[config.mk]
export PLATFORM = asap7
export DESIGN_NAME = adder_16
export DESIGN_NICKNAME = d
export VERILOG_FILES = /design/src/rtl/adder_pkg.sv /design/src/rtl/full_adder.sv /design/src/rtl/adder_16.sv
export SDC_FILE = /design/constraint.sdc
export NUM_CORES = 1
export LEC_CHECK = 0
export BUFFER_PORTS_ARGS = -buffer_cell BUFx4_ASAP7_75t_R
export CAP_MARGIN = 20
export CORE_MARGIN = 1
export CORE_UTILIZATION = 43
export CORNER = TC
export DETAILED_ROUTE_END_ITERATION = 16
export PLACE_DENSITY = 0.79
export SLEW_MARGIN = 20
export SYNTH_ARGS = -nofsm -noshare
export SYNTH_HDL_FRONTEND = slang
export SYNTH_SLANG_ARGS = --single-unit
[constraint.sdc]
# times in ps, capacitances in fF
create_clock -name clk -period 2400 [get_ports clk]
set_clock_uncertainty 10 [all_clocks]
set_input_delay 480 -clock clk [delete_from_list [all_inputs] [get_ports clk]]
set_output_delay 480 -clock clk [all_outputs]
set_load 0.5 [all_outputs]
[src/rtl/adder_pkg.sv]
// adder_pkg: shared definitions for the 16-bit adder slice.
//   ADD_W  - operand and sum width in bits (fixed at 16)
//   word_t - one operand or sum word
// Imported by adder_16 and by the testbench.
package adder_pkg;

  localparam int ADD_W = 16;

  typedef logic [ADD_W-1:0] word_t;

endpackage : adder_pkg

[src/rtl/full_adder.sv]
// full_adder: a single one-bit full-adder cell, the building block of the
// ripple-carry chain in adder_16.
//   x, y  - operand bits
//   cin   - carry in from the next lower bit
//   s     - sum bit
//   cout  - carry out to the next higher bit
module full_adder (
  input  logic x,
  input  logic y,
  input  logic cin,
  output logic s,
  output logic cout
);

  logic half_sum;

  assign half_sum = x ^ y;
  assign s        = half_sum ^ cin;
  // A carry is generated by x&y or propagated from cin when exactly one bit is set.
  assign cout     = (x & y) | (cin & half_sum);

endmodule : full_adder

[src/rtl/adder_16.sv]
// adder_16: 16-bit two-operand adder with a registered sum and valid strobe.
// The sum wraps modulo 2^16 and is built from a ripple chain of full_adder cells.
//   clk       - sole clock, rising edge
//   rst       - asynchronous active-high reset
//   in_valid  - a and b are valid this cycle
//   a, b      - operands (unsigned or two's complement)
//   out_valid - out holds the result of operands captured one cycle earlier
//   out       - registered (a + b) mod 65536, held while in_valid is low
// Optional build macro ADDER_16_FLAGS_EN adds two registered flag outputs:
//   carry     - carry out of bit 15
//   ovf       - signed overflow
// Both flags update only on a capture edge.
module adder_16
  import adder_pkg::*;
#(
  parameter int WIDTH = 16
) (
  input  logic  clk,
  input  logic  rst,
  input  logic  in_valid,
  input  word_t a,
  input  word_t b,
  output logic  out_valid,
  output word_t out
`ifdef ADDER_16_FLAGS_EN
  ,
  output logic  carry,
  output logic  ovf
`endif
);

  // The chain is hand-built for exactly 16 bits. Any other width is rejected
  // at elaboration rather than silently producing the wrong adder.
  if (WIDTH != ADD_W) begin : g_bad_width
    $error("adder_16: WIDTH must be 16");
  end

  word_t            sum;
  logic [ADD_W:0]   chain;

  word_t out_q, out_d;
  logic  out_valid_q, out_valid_d;

  assign chain[0] = 1'b0;

  for (genvar i = 0; i < ADD_W; i++) begin : g_ripple
    full_adder u_fa (
      .x    (a[i]),
      .y    (b[i]),
      .cin  (chain[i]),
      .s    (sum[i]),
      .cout (chain[i+1])
    );
  end

  // The sum is selected only when in_valid is high. Operands that are
  // don't-care while in_valid is low can therefore never reach out.
  always_comb begin
    out_d       = out_q;
    out_valid_d = in_valid;
    if (in_valid) begin
      out_d = sum;
    end
  end

  always_ff @(posedge clk or posedge rst) begin
    if (rst) begin
      out_q       <= '0;
      out_valid_q <= 1'b0;
    end else begin
      out_q       <= out_d;
      out_valid_q <= out_valid_d;
    end
  end

  assign out       = out_q;
  assign out_valid = out_valid_q;

`ifdef ADDER_16_FLAGS_EN
  logic carry_q, carry_d;
  logic ovf_q, ovf_d;

  // Signed overflow: both operands have the same sign but the sum does not.
  always_comb begin
    carry_d = carry_q;
    ovf_d   = ovf_q;
    if (in_valid) begin
      carry_d = chain[ADD_W];
      ovf_d   = (a[ADD_W-1] == b[ADD_W-1]) && (sum[ADD_W-1] != a[ADD_W-1]);
    end
  end

  always_ff @(posedge clk or posedge rst) begin
    if (rst) begin
      carry_q <= 1'b0;
      ovf_q   <= 1'b0;
    end else begin
      carry_q <= carry_d;
      ovf_q   <= ovf_d;
    end
  end

  assign carry = carry_q;
  assign ovf   = ovf_q;
`else
  // Without the flags the final carry has no consumer.
  logic unused_carry_out;
  assign unused_carry_out = chain[ADD_W];
`endif

endmodule : adder_16

==> impl_results.md <==
- Status: finished, final reports clean
- H-tree Lvls: 1
- Synth Area per Inst: 0.142 um2
- Post-detail-place hpwl: 243 um
- Syn. warnings: 1
- Worst vdd ir: 651 uV
- Top Ports: 52
- Vias per inst: 4.63
- DR vias: 991
- Max-slew violation count: 0
- Die Width: 7.87 um
- Clock Latency Late Sink: 43 ps
- CP dominant cell by count: FAx1
- First-pass GRT wire length: 480 um
- Critical path type: in -> reg
- Hold_buf cts: 0
- Post-CTS Setup Bufs: 0
- Layout Nets: 222
- Leakage Power: 14.2 nW
- CTS sink count: 17
- Die Area: 61.9 um2
- IO Port Bufs: 51
- Drt total wl: 278 um
- Max Freq: 887 MHz
- RD Place Congestion: 0.529
- Unrepaired setup endpoints after global routing: no
- GR Util All Layers: 6.28%
- Fin. Hold Viols: 0
- WP data required: 2417 ps
- Starting DRT DRC Count: 16
- Syn Std Cell Area: 14.8 um2
- Most common cell after layout, fill and taps aside: BUFx4
- CTS Buf Count: 3
- Crit-path max FO: 2
- Largest stage delay, worst path: 55 ps
- Final worst-path cycle share: 47.0%
- Period minus WS final: 1127 ps
- Setup Total Neg Slack: 0 ps
- CTS clock-pin slew for the worst setup and hold paths: 28 ps
- Cells after synthesis: 104
- Final setup viols: 0
- Number of synthesized register bits: 17
- Vias in the first global route: 1169
- Chip Height: 7.87 um
- Critical Path Start Type: primary input
- Share of layout cells above drive strength 1: 41.9%
- CP max-delay cell: FAx1
- Register area share after synthesis: 43.5%
- Final ANT Viol Nets: 0
- Clock Path Buffers: 2
- Min-Delay Path Class: reg -> reg
- Crit path DAT: 1144 ps
- Cell area power density: 1130 nW/um2
- Worst setup EP type: flop
- Area growth from synthesis to final layout: 47.5%
- Core Box Area: 33.1 um2
- CTS tree: built
- Most frequent cells in the layout: BUFx4 (51), INVx1 (33), DFFASRHQNx1 (17), TIEHIx1 (17), OA21x2 (15)
- Post-DR wirelength/cell: 1.30 um
- Final Power: 0.0000247 W
- Resized cells post-CTS: 0
- Overflow after GRT: 0
- Drt pass-1 iters: 2
- Root Driver: BUFx2
- DRC: 0
- Largest net degree at the start of global routing: 34
- Starting Density: 44.8%
- Rel. slew slack: 55.2%
- Site Rows: 21
- Layout fillers: 192
- Slew @ Worst Pin: 143 ps
- Antenna cells: 0
- Number of max-cap violations: 0
- Synth unique cells: 13
-- kinds of logic after synthesis --
kind of cell,share of synthesized area (%)
buffers and inverters,12.3
AO/OA/AOI/OAI,11.8
AND/OR/NAND/NOR,10.4
flip-flops,43.5
adder cells (fa/ha/maj),19.3
XOR/XNOR,2.36
other,0.295
-- per-layer routing --
metal	share of wire, %	global-route usage, %	up-vias	wire, um
M4	12	3.40	28	34
M3	46	12.7	70	127
M7	0	0	-	0
M2	31	11.3	514	87
M6	0	0	0	0
M5	10	3.82	0	29
M1	-	-	379	-
-- critical path, delay by kind of cell --
kind,cells,cell delay [ps]
fa+ha+maj,14,358
buf+inv,14,245
compound gates,1,25
simple gates,2,33
-- path summary, 6_finish.rpt --
kind,slack [ps],endpoint,from,cells past startpoint
min in group asynchronous,463,out[12]$_DFFE_PP0P_,rst,2
setup reg to reg,2277,out[15]$_DFFE_PP0P_,out[15]$_DFFE_PP0P_,2
max in group asynchronous,1889,out[4]$_DFFE_PP0P_,rst,2
setup / recovery,1273,out[14]$_DFFE_PP0P_,a[0],31
hold / removal,60,out[5]$_DFFE_PP0P_,out[5]$_DFFE_PP0P_,2
hold reg to reg,60,out[5]$_DFFE_PP0P_,out[5]$_DFFE_PP0P_,2
-- sequential cells by signal (all words and copies together), names as in the netlist --
| name | flops |
|---|---|
| out | 16 |
| out_valid | 1 |
-- power breakdown --
part,switching (W),internal [W],leakage [nW]
Clock,0.00000249,0.00000170,0.273
Combinational,0.00000449,0.00000633,10.8
Sequential,0.000000474,0.00000921,3.16
Total,0.00000746,0.0000172,14.2
-- Yosys cell counts --
cell / instances / area, um2
BUFx6f: 2 / 0.292
DFFASRHQNx1: 17 / 6.44
AND2x4: 1 / 0.146
NOR2x1: 2 / 0.175
BUFx3: 1 / 0.0875
INVx1: 33 / 1.44
NAND2x1: 14 / 1.22
TIEHIx1: 1 / 0.0437
FAx1: 14 / 2.86
XNOR2x1: 2 / 0.350
OAI21x1: 1 / 0.117
AO21x2: 1 / 0.102
OA21x2: 15 / 1.53
-- through the flow --
step	cell area, um2	hold slack, ps	std cells	utilization (%)	setup WS, ps
finish	21.9	60.1	214	66.1	1273
global route	21.9	62.4	214	66.1	1231
CTS	21.9	60.2	214	66.1	1263
detailed placement	21.6	61.7	210	65.2	1217
global placement	21.6	61.4	210	65.2	1232
floorplan	15.5	60.7	120	-	1287
-- final cells by class --
cell class	instances	area, um2	share of cell area (%)
Tap cell	42	1.22	5.60
Timing Repair Buffer	51	5.21	23.8
Multi-Input combinational cell	50	6.50	29.8
Sequential cell	17	6.44	29.5
Tie cell	17	0.744	3.40
Clock buffer	4	0.292	1.33
Inverter	33	1.44	6.60
(Power assumes the default switching activity.)
